### config.mk
export PLATFORM = ihp-sg13g2
export DESIGN_NAME = carfield_dmi_sba
export DESIGN_NICKNAME = d
export VERILOG_FILES = /design/src/rtl/carfield_dbg_sba_pkg.sv /design/src/rtl/carfield_dmi_sba.sv
export SDC_FILE = /design/constraint.sdc
export NUM_CORES = 1
export LEC_CHECK = 0
export ABC_AREA = 1
export BUFFER_PORTS_ARGS = -buffer_cell sg13g2_buf_2
export CORE_ASPECT_RATIO = 0.8
export CORE_MARGIN = 24
export CORE_UTILIZATION = 25
export DETAILED_ROUTE_END_ITERATION = 12
export GPL_TIMING_DRIVEN = 0
export SYNTH_ARGS = -nofsm -noshare
export SYNTH_HDL_FRONTEND = slang
export SYNTH_SLANG_ARGS = --single-unit
### constraint.sdc
create_clock -name clk_i -period 2 [get_ports clk_i]
set_clock_uncertainty 0.2 [all_clocks]
set_input_delay 0.2 -clock clk_i [delete_from_list [all_inputs] [get_ports clk_i]]
set_output_delay 0.2 -clock clk_i [all_outputs]
set_load 0.01 [all_outputs]
### src/rtl/carfield_dbg_sba_pkg.sv
// -----------------------------------------------------------------------------
// carfield_dbg_sba_pkg
// Shared definitions for the debug-module system-bus-access responder:
//   - DMI register addresses (SBCS, SBAddress0, SBData0) and DMI op codes
//   - sbcs_t : packed layout of the SBCS register as seen on a DMI read
//   - sberror codes reported in SBCS.sberror
//   - sba_state_e : bus-master FSM states
// -----------------------------------------------------------------------------
package carfield_dbg_sba_pkg;

    localparam logic [6:0] DMI_SBCS    = 7'h38;
    localparam logic [6:0] DMI_SBADDR0 = 7'h39;
    localparam logic [6:0] DMI_SBDATA0 = 7'h3C;

    localparam logic [1:0] DMI_OP_READ  = 2'd1;
    localparam logic [1:0] DMI_OP_WRITE = 2'd2;

    localparam logic [2:0] SBVERSION   = 3'd1;
    localparam logic [2:0] SBACCESS_32 = 3'd2;
    // Only 32-bit accesses are supported (sbaccess32 capability bit).
    localparam logic [4:0] SBACCESS_CAPS = 5'b00100;

    localparam logic [2:0] SBERR_NONE  = 3'd0;
    localparam logic [2:0] SBERR_ALIGN = 3'd3;
    localparam logic [2:0] SBERR_SIZE  = 3'd4;
    localparam logic [2:0] SBERR_BUS   = 3'd7;

    typedef struct packed {
        logic [2:0] sbversion;        // [31:29]
        logic [5:0] reserved;         // [28:23]
        logic       sbbusyerror;      // [22]
        logic       sbbusy;           // [21]
        logic       sbreadonaddr;     // [20]
        logic [2:0] sbaccess;         // [19:17]
        logic       sbautoincrement;  // [16]
        logic       sbreadondata;     // [15]
        logic [2:0] sberror;          // [14:12]
        logic [6:0] sbasize;          // [11:5]
        logic [4:0] sbaccess_caps;    // [4:0]
    } sbcs_t;

    typedef enum logic [1:0] {
        SBA_IDLE = 2'd0,
        SBA_REQ  = 2'd1,
        SBA_WAIT = 2'd2
    } sba_state_e;

endpackage

### src/rtl/carfield_dmi_sba.sv
// -----------------------------------------------------------------------------
// carfield_dmi_sba
// System-bus-access responder behind the DMI port. Serves DMI requests to
// SBCS, SBAddress0 and SBData0 and turns them into 32-bit accesses on a
// req/gnt/rvalid bus master port (autoincrement, read-on-address,
// read-on-data, busy detection, sticky errors).
//
// Ports
//   clk_i, rst_ni            clock, asynchronous active-low reset
//   dmi_req_*                DMI request (valid/ready, addr, op, data)
//   dmi_resp_*               DMI response (valid/ready, data, op=0)
//   sb_req_o/sb_gnt_i        bus request / grant
//   sb_we_o, sb_addr_o,
//   sb_wdata_o, sb_be_o      access attributes, stable while requesting
//   sb_rvalid_i, sb_rdata_i,
//   sb_err_i                 bus response (error qualified by rvalid)
// -----------------------------------------------------------------------------
module carfield_dmi_sba
    import carfield_dbg_sba_pkg::*;
#(
    parameter int unsigned AddrWidth = 32
) (
    input  logic                 clk_i,
    input  logic                 rst_ni,

    input  logic                 dmi_req_valid_i,
    output logic                 dmi_req_ready_o,
    input  logic [6:0]           dmi_req_addr_i,
    input  logic [1:0]           dmi_req_op_i,
    input  logic [31:0]          dmi_req_data_i,

    output logic                 dmi_resp_valid_o,
    input  logic                 dmi_resp_ready_i,
    output logic [31:0]          dmi_resp_data_o,
    output logic [1:0]           dmi_resp_op_o,

    output logic                 sb_req_o,
    input  logic                 sb_gnt_i,
    output logic                 sb_we_o,
    output logic [AddrWidth-1:0] sb_addr_o,
    output logic [31:0]          sb_wdata_o,
    output logic [3:0]           sb_be_o,
    input  logic                 sb_rvalid_i,
    input  logic [31:0]          sb_rdata_i,
    input  logic                 sb_err_i
);

    sba_state_e r_state, w_state_next;

    logic [AddrWidth-1:0] r_addr;
    logic [31:0]          r_data;
    logic                 r_we;
    logic                 r_readonaddr;
    logic [2:0]           r_access;
    logic                 r_autoinc;
    logic                 r_readondata;
    logic [2:0]           r_sberror;
    logic                 r_busyerror;
    logic                 r_resp_valid;
    logic [31:0]          r_resp_data;

    logic                 w_accept;
    logic                 w_busy;
    logic                 w_wr_sbcs;
    logic                 w_wr_addr;
    logic                 w_wr_data;
    logic                 w_rd_data;
    logic                 w_busy_hit;
    logic                 w_trig;
    logic                 w_start;
    logic                 w_done;
    logic [2:0]           w_pre_err;
    logic [AddrWidth-1:0] w_start_addr;
    logic [31:0]          w_addr_ext;
    logic [31:0]          w_rd_val;
    sbcs_t                w_sbcs;

    // -------------------------------------------------------------------------
    // Request decode and access-start qualification
    // -------------------------------------------------------------------------
    always_comb begin
        w_accept   = dmi_req_valid_i & ~r_resp_valid;
        w_busy     = (r_state != SBA_IDLE);
        w_wr_sbcs  = w_accept && (dmi_req_op_i == DMI_OP_WRITE) && (dmi_req_addr_i == DMI_SBCS);
        w_wr_addr  = w_accept && (dmi_req_op_i == DMI_OP_WRITE) && (dmi_req_addr_i == DMI_SBADDR0);
        w_wr_data  = w_accept && (dmi_req_op_i == DMI_OP_WRITE) && (dmi_req_addr_i == DMI_SBDATA0);
        w_rd_data  = w_accept && (dmi_req_op_i == DMI_OP_READ)  && (dmi_req_addr_i == DMI_SBDATA0);
        w_busy_hit = w_busy && (w_wr_addr || w_wr_data || w_rd_data);

        // A pending sticky error inhibits new accesses but not register loads.
        w_trig = !w_busy && (r_sberror == SBERR_NONE) && !r_busyerror &&
                 ((w_wr_addr && r_readonaddr) || w_wr_data || (w_rd_data && r_readondata));

        // Read-on-address uses the address being written this cycle.
        w_start_addr = w_wr_addr ? dmi_req_data_i[AddrWidth-1:0] : r_addr;

        w_pre_err = SBERR_NONE;
        if (r_access != SBACCESS_32) begin
            w_pre_err = SBERR_SIZE;
        end else if (w_start_addr[1:0] != 2'b00) begin
            w_pre_err = SBERR_ALIGN;
        end
        w_start = w_trig && (w_pre_err == SBERR_NONE);

        w_done = (r_state == SBA_WAIT) && sb_rvalid_i;
    end

    // -------------------------------------------------------------------------
    // DMI read data mux
    // -------------------------------------------------------------------------
    always_comb begin
        w_addr_ext = '0;
        w_addr_ext[AddrWidth-1:0] = r_addr;

        w_sbcs                 = '0;
        w_sbcs.sbversion       = SBVERSION;
        w_sbcs.sbbusyerror     = r_busyerror;
        w_sbcs.sbbusy          = w_busy;
        w_sbcs.sbreadonaddr    = r_readonaddr;
        w_sbcs.sbaccess        = r_access;
        w_sbcs.sbautoincrement = r_autoinc;
        w_sbcs.sbreadondata    = r_readondata;
        w_sbcs.sberror         = r_sberror;
        w_sbcs.sbasize         = 7'(AddrWidth);
        w_sbcs.sbaccess_caps   = SBACCESS_CAPS;

        w_rd_val = '0;
        if (dmi_req_op_i == DMI_OP_READ) begin
            case (dmi_req_addr_i)
                DMI_SBCS:    w_rd_val = w_sbcs;
                DMI_SBADDR0: w_rd_val = w_addr_ext;
                DMI_SBDATA0: w_rd_val = r_data;
                default:     w_rd_val = '0;
            endcase
        end
    end

    // -------------------------------------------------------------------------
    // Bus master FSM
    // -------------------------------------------------------------------------
    always_ff @(posedge clk_i or negedge rst_ni) begin
        if (!rst_ni) begin
            r_state <= SBA_IDLE;
        end else begin
            r_state <= w_state_next;
        end
    end

    always_comb begin
        w_state_next = r_state;
        sb_req_o     = 1'b0;
        case (r_state)
            SBA_IDLE: begin
                if (w_start) begin
                    w_state_next = SBA_REQ;
                end
            end
            SBA_REQ: begin
                sb_req_o = 1'b1;
                if (sb_gnt_i) begin
                    w_state_next = SBA_WAIT;
                end
            end
            SBA_WAIT: begin
                if (sb_rvalid_i) begin
                    w_state_next = SBA_IDLE;
                end
            end
            default: begin
                w_state_next = SBA_IDLE;
            end
        endcase
    end

    // -------------------------------------------------------------------------
    // Register file and response register
    // -------------------------------------------------------------------------
    always_ff @(posedge clk_i or negedge rst_ni) begin
        if (!rst_ni) begin
            r_addr       <= '0;
            r_data       <= '0;
            r_we         <= 1'b0;
            r_readonaddr <= 1'b0;
            r_access     <= SBACCESS_32;
            r_autoinc    <= 1'b0;
            r_readondata <= 1'b0;
            r_sberror    <= SBERR_NONE;
            r_busyerror  <= 1'b0;
            r_resp_valid <= 1'b0;
            r_resp_data  <= '0;
        end else begin
            if (w_accept) begin
                r_resp_valid <= 1'b1;
                r_resp_data  <= w_rd_val;
            end else if (r_resp_valid && dmi_resp_ready_i) begin
                r_resp_valid <= 1'b0;
            end

            if (w_wr_sbcs) begin
                r_busyerror  <= r_busyerror & ~dmi_req_data_i[22];
                r_readonaddr <= dmi_req_data_i[20];
                r_access     <= dmi_req_data_i[19:17];
                r_autoinc    <= dmi_req_data_i[16];
                r_readondata <= dmi_req_data_i[15];
                r_sberror    <= r_sberror & ~dmi_req_data_i[14:12];
            end

            if (w_busy_hit) begin
                r_busyerror <= 1'b1;
            end

            if (w_wr_addr && !w_busy) begin
                r_addr <= dmi_req_data_i[AddrWidth-1:0];
            end
            if (w_wr_data && !w_busy) begin
                r_data <= dmi_req_data_i;
            end

            if (w_start) begin
                r_we <= w_wr_data;
            end
            if (w_trig && !w_start) begin
                r_sberror <= w_pre_err;
            end

            // Completion comes last so an error set wins over a same-cycle W1C.
            if (w_done) begin
                if (sb_err_i) begin
                    r_sberror <= SBERR_BUS;
                end else begin
                    if (!r_we) begin
                        r_data <= sb_rdata_i;
                    end
                    if (r_autoinc) begin
                        r_addr <= r_addr + AddrWidth'(4);
                    end
                end
            end
        end
    end

    assign dmi_req_ready_o  = ~r_resp_valid;
    assign dmi_resp_valid_o = r_resp_valid;
    assign dmi_resp_data_o  = r_resp_data;
    assign dmi_resp_op_o    = 2'b00;

    assign sb_we_o    = r_we;
    assign sb_addr_o  = r_addr;
    assign sb_wdata_o = r_data;
    assign sb_be_o    = 4'hF;

endmodule

* Word-level counts from Yosys, hierarchy flattened
Cells that the tools add are included.
Storage, ports and cells: word-level logic and storage cells 89, register bits after elaboration 110, input port bits 80, output and inout bits 106
Operators by class: add/subtract/negate cells 1, reduce and logical (&&, ||, !) cells 33, eq/ne operators 11, bitwise operators 6, multiplexer cells 26
Operator list (count):
- two-way mux 32 bit | 9
- case mux 32 bit (3 select lines) | 1
- adder 32 x 3 -> 32 bit, second input constant | 1
- equality test 7 x 6 -> 1 bit, second input constant | 3
- logical AND 1 bit | 18
- two-way mux 3 bit | 5
- two-way mux 2 bit | 5
- nonzero test 2 bit | 4
- logical NOT 3 bit | 2
- inequality test 2 bit, second input constant | 3
- case mux 2 bit (3 select lines) | 1
- two-way mux 1 bit | 5
- equality test 2 x 1 -> 1 bit, second input constant | 2
- equality test 2 bit, second input constant | 2
- logical OR 1 bit | 4
- bitwise AND 3 bit | 1
- logical NOT 1 bit | 3
- inequality test 3 x 2 -> 1 bit, second input constant | 1
- NOT 3 bit | 1
- AND reduction 3 bit | 1
- bitwise AND 1 bit | 2
- logical NOT 2 bit | 1
- NOT 1 bit | 2

* Longest topological paths before layout
depth after elaboration 15, gate-level depth with buffers 13, gate-level depth less buffers 13

* Least setup slack after synthesis
OpenSTA, ideal clock, no wires.
path kind flip-flop to flip-flop, start point register r_addr[2] (netlist: sb_addr_o[2]), end point register r_addr[28] (netlist: sb_addr_o[28]), arrival time 1.735 ns, library setup time 0.118 ns, path buffers 0, required time 1.682 ns, setup slack -0.052 ns, cell stages (with the launch flop) 14, period minus slack after synthesis 2.052 ns, path through dfrbpq_1 -> nand2_2 -> nor2_2 -> nand4_1 -> nor3_2 -> nand4_1 -> nor3_2 -> nand4_1 -> nor3_2 -> nand2b_2 -> nand2b_2 -> nand2_2 -> nand2_2 -> nand2_2
On the way: cells in the longest elaborated chain, start to end 4
Ends and longest elaborated chain:
- start: declaration | RTL line carfield_dmi_sba.sv:50 | logic [AddrWidth-1:0] r_addr;
- start signal: assignment | RTL line carfield_dmi_sba.sv:213 | r_addr <= dmi_req_data_i[AddrWidth-1:0];
- start signal: assignment | RTL line carfield_dmi_sba.sv:235 | r_addr <= r_addr + AddrWidth'(4);
- adder 32 x 3 -> 32 bit | RTL line carfield_dmi_sba.sv:235
- two-way mux 32 bit | RTL line carfield_dmi_sba.sv:234 | if (r_autoinc) begin
- two-way mux 32 bit | RTL line carfield_dmi_sba.sv:228 | if (sb_err_i) begin
- two-way mux 32 bit | RTL line carfield_dmi_sba.sv:227 | if (w_done) begin
Every way passes these cells. A chain may end at the register's enable or synchronous reset.

* Final worst setup path
start point register r_addr[3] (netlist: sb_addr_o[3]), end point register r_addr[30] (netlist: sb_addr_o[30])
The elaborated chain is that of the path after synthesis.

==> impl_metrics.env <==
export IMPL_placed_area_um2=11800
export IMPL_fmax_ghz=0.496
export IMPL_crit_chain="nand2_2, nor2_2, nand4_1, buf_2, nor3_2, nand4_1, buf_2, nor3_2, nand4_1, buf_2, nor3_2, buf_8, buf_8, nand2_2, xnor2_1, o21ai_1"
export IMPL_tightest_slew_ps=313
export IMPL_port_buffers=179
export IMPL_multiInputGateArea_um2=3620
export IMPL_dr_total_vias=5852
export IMPL_rrSetupSlack_ps=-20
export IMPL_criticalPathCategory="flip-flop to flip-flop"
export IMPL_drt_vias_per_instance=5.97
export IMPL_seq_area_um2=5400
export IMPL_violations="max-fanout violations, negative setup slack"
export IMPL_tap_cells=0
export IMPL_synthTopCellsByCount="110 x dfrbpq_1, 95 x inv_1, 94 x o21ai_1"
export IMPL_fin_crit_sh=1.01
export IMPL_drv_fanout=1
export IMPL_cts_tree="built"
export IMPL_area_growth_pct=43.7
export IMPL_antenna_found_initial=0
export IMPL_seqPwrFrac=0.562
export IMPL_grt_use_total=0.0778
export IMPL_syn_inst=626
export IMPL_synthesis_area_um2=9800
export IMPL_cts_buffer_depth=2
export IMPL_grt_pass1_wl_um=50800
export IMPL_status="complete, but fails checks"
export IMPL_root_buffer="buf_8"
export IMPL_drtAntennaViolNets=0
export IMPL_drtIter0Drc=332
export IMPL_drc=0
export IMPL_num_io_pins=186
export IMPL_yosysTopAreaCell="dfrbpq_1"
export IMPL_avgRoutedWirePerCell_um=37.1
export IMPL_critPathSlowestCell="dfrbpq_2"
export IMPL_routed_wirelength_um=36400
export IMPL_start_util=0.255
export IMPL_drt_first_pass_iters=5
export IMPL_required_ps=1970
export IMPL_grt_pass1_vias=5937
export IMPL_die_y_um=225
export IMPL_max_stage_delay_ps=190
export IMPL_worstSetupStartpointType="flip-flop"
export IMPL_numCtsBuffers=17
export IMPL_cts_sinks=110
export IMPL_path_clk_slew_ps=30
export IMPL_finalHoldViolations=0
export IMPL_maxSlewViolCount=0
export IMPL_end_kind="flip-flop"
export IMPL_final_net_count=1047
export IMPL_clock_power_share=0.357
export IMPL_internal_power_mw=4.53
export IMPL_drv_cap=0
export IMPL_cts_htree_levels=4
export IMPL_ir_drop_uv=4390
export IMPL_die_area_um2=60600
export IMPL_max_slew_margin=0.875
export IMPL_critical_path_max_fanout=5
export IMPL_fin_crit_ps=2020
export IMPL_die_x_um=269
export IMPL_final_setup_viol_count=3
export IMPL_synth_ff_type="dfrbpq_1"
export IMPL_synthDistinctLibCells=29
export IMPL_leakage_nw=1620
export IMPL_dp_hpwl_um=29000
export IMPL_fillers=2468
export IMPL_final_area_um2=14100
export IMPL_routabilityCongestion=0.561
export IMPL_post_place_ws_ps=-618
export IMPL_setup_ws_ps=-17.9
export IMPL_rows=46
export IMPL_grt_max_degree=17
export IMPL_synth_top_area_frac=0.550
export IMPL_clk_insertion_delay_late_ps=300
export IMPL_synth_most_common_cell="dfrbpq_1"
export IMPL_combPwrFrac=0.081
export IMPL_synth_warning_count=1
export IMPL_overflow=0
export IMPL_hold_class="primary input to flip-flop"
export IMPL_avgSynthCellArea_um2=15.7
export IMPL_ys_seq_area_frac=0.550
export IMPL_total_switching_power_uw=969
export IMPL_synth_top_cells_by_area="dfrbpq_1 55%, o21ai_1 8.7%, a22oi_1 8.1%"
export IMPL_core_um2=38500
export IMPL_cp_data_arrival_time_ps=1990
export IMPL_ys_ff_latch=110
export IMPL_layout_drive_gt1_share=0.257
export IMPL_diodes=0
export IMPL_rsz0062_at_grt="yes"
export IMPL_power_density_nw_per_um2=391
export IMPL_switching_share=0.176
## flip-flops by register name, summed over array words and instances (netlist names)
name,cells
dmi_resp_valid_o,1
r_busyerror,1
r_readonaddr,1
dmi_resp_data_o,32
r_readondata,1
sb_we_o,1
r_state,2
r_access,3
sb_wdata_o,32
r_autoinc,1
sb_addr_o,32
r_sberror,3
## kinds of logic after synthesis
kind of cell,synth area share
simple gates,0.149
xor+xnor,0.00741
flops,0.550
compound gates,0.202
other cells,0.00148
mux,0.00556
buf+inv,0.0837
## per-layer routing
metal   up-vias  track usage  routed length, µm
Metal4        2     0.000638               1210
Metal5        -            0                 25
Metal2     2752        0.178              17700
Metal3      188        0.136              17500
Metal1     2910            -                  -
## worst paths after layout
check,from,end,depth (start not counted)
setup / recovery,sb_addr_o[3],sb_addr_o[30],16
hold / removal,dmi_req_op_i[0],sb_we_o,4
setup reg to reg,sb_addr_o[3],sb_addr_o[30],16
hold reg to reg,dmi_resp_data_o[20],dmi_resp_data_o[20],2
max in group asynchronous,rst_ni,sb_addr_o[30],5
min in group asynchronous,rst_ni,sb_wdata_o[16],2
## worst max-delay path: cells and delay by family (launching register included)
kind | cells | cell delay, ps
buffers and inverters | 5 | 520
DFF | 1 | 190
xor gates and xnor gates | 1 | 110
and+or+nand+nor | 9 | 780
AOI/OAI and AO/OA | 1 | 90
## area by class of cell
class	instances	share of cell area
clock inverters	2	0.000773
multi-input cells	382	0.257
tie cells	6	0.00309
inverters	96	0.0374
plain buffers	36	0.0218
flip-flops and latches	110	0.383
repair buffers	318	0.237
clock buffers	30	0.0599
## layout by cell type, fill, tap and decap left out, drive strengths merged
| master | n |
|---|---|
| a21oi | 17 |
| nor2b | 7 |
| and2 | 1 |
| nand2b | 7 |
| nand3b | 2 |
| nand4 | 4 |
| dfrbpq | 110 |
| tiehi | 4 |
| o21ai | 94 |
| a21o | 3 |
| mux2 | 3 |
| nor4 | 1 |
| inv | 98 |
| dlygate4sd3 | 68 |
| a221oi | 10 |
| a22oi | 73 |
| nor3 | 16 |
| tielo | 2 |
| nand3 | 20 |
| xnor2 | 5 |
| nand2 | 78 |
| buf | 316 |
| nor2 | 41 |
## through the flow
step	power [mW]	std cells	TNS (ps)	hold slack (ps)	utilization
5_1_grt	5.65	980	-679	17.2	0.366
3_3_place_gp	3.46	809	-22830	80.1	0.298
2_1_floorplan	3.22	630	-16.8	73.8	-
3_5_place_dp	3.47	855	-23310	83.0	0.306
4_1_cts	5.52	971	-224	50.1	0.362
6_report	5.50	980	-33.5	28.7	0.366
## power groups by stage
stage                     Clock [mW]  Combinational [mW]  Sequential [mW]
after CTS                       1.98               0.443             3.09
final                           1.96               0.446             3.09
after global routing            2.06               0.486             3.10
after global placement             0               0.331             3.13
after floorplan                    0              0.0980             3.12
after detailed placement           0               0.350             3.12
## timing repair
item	4_1_cts	5_1_grt
gates cloned	0	0
resized for setup	18	20
endpoints found under the setup margin	68	69
endpoints found under the hold margin	77	0
hold buffers	68	0
pin swaps	8	11
setup buffers	16	9
No activity file was read; power rests on OpenSTA's default activity.
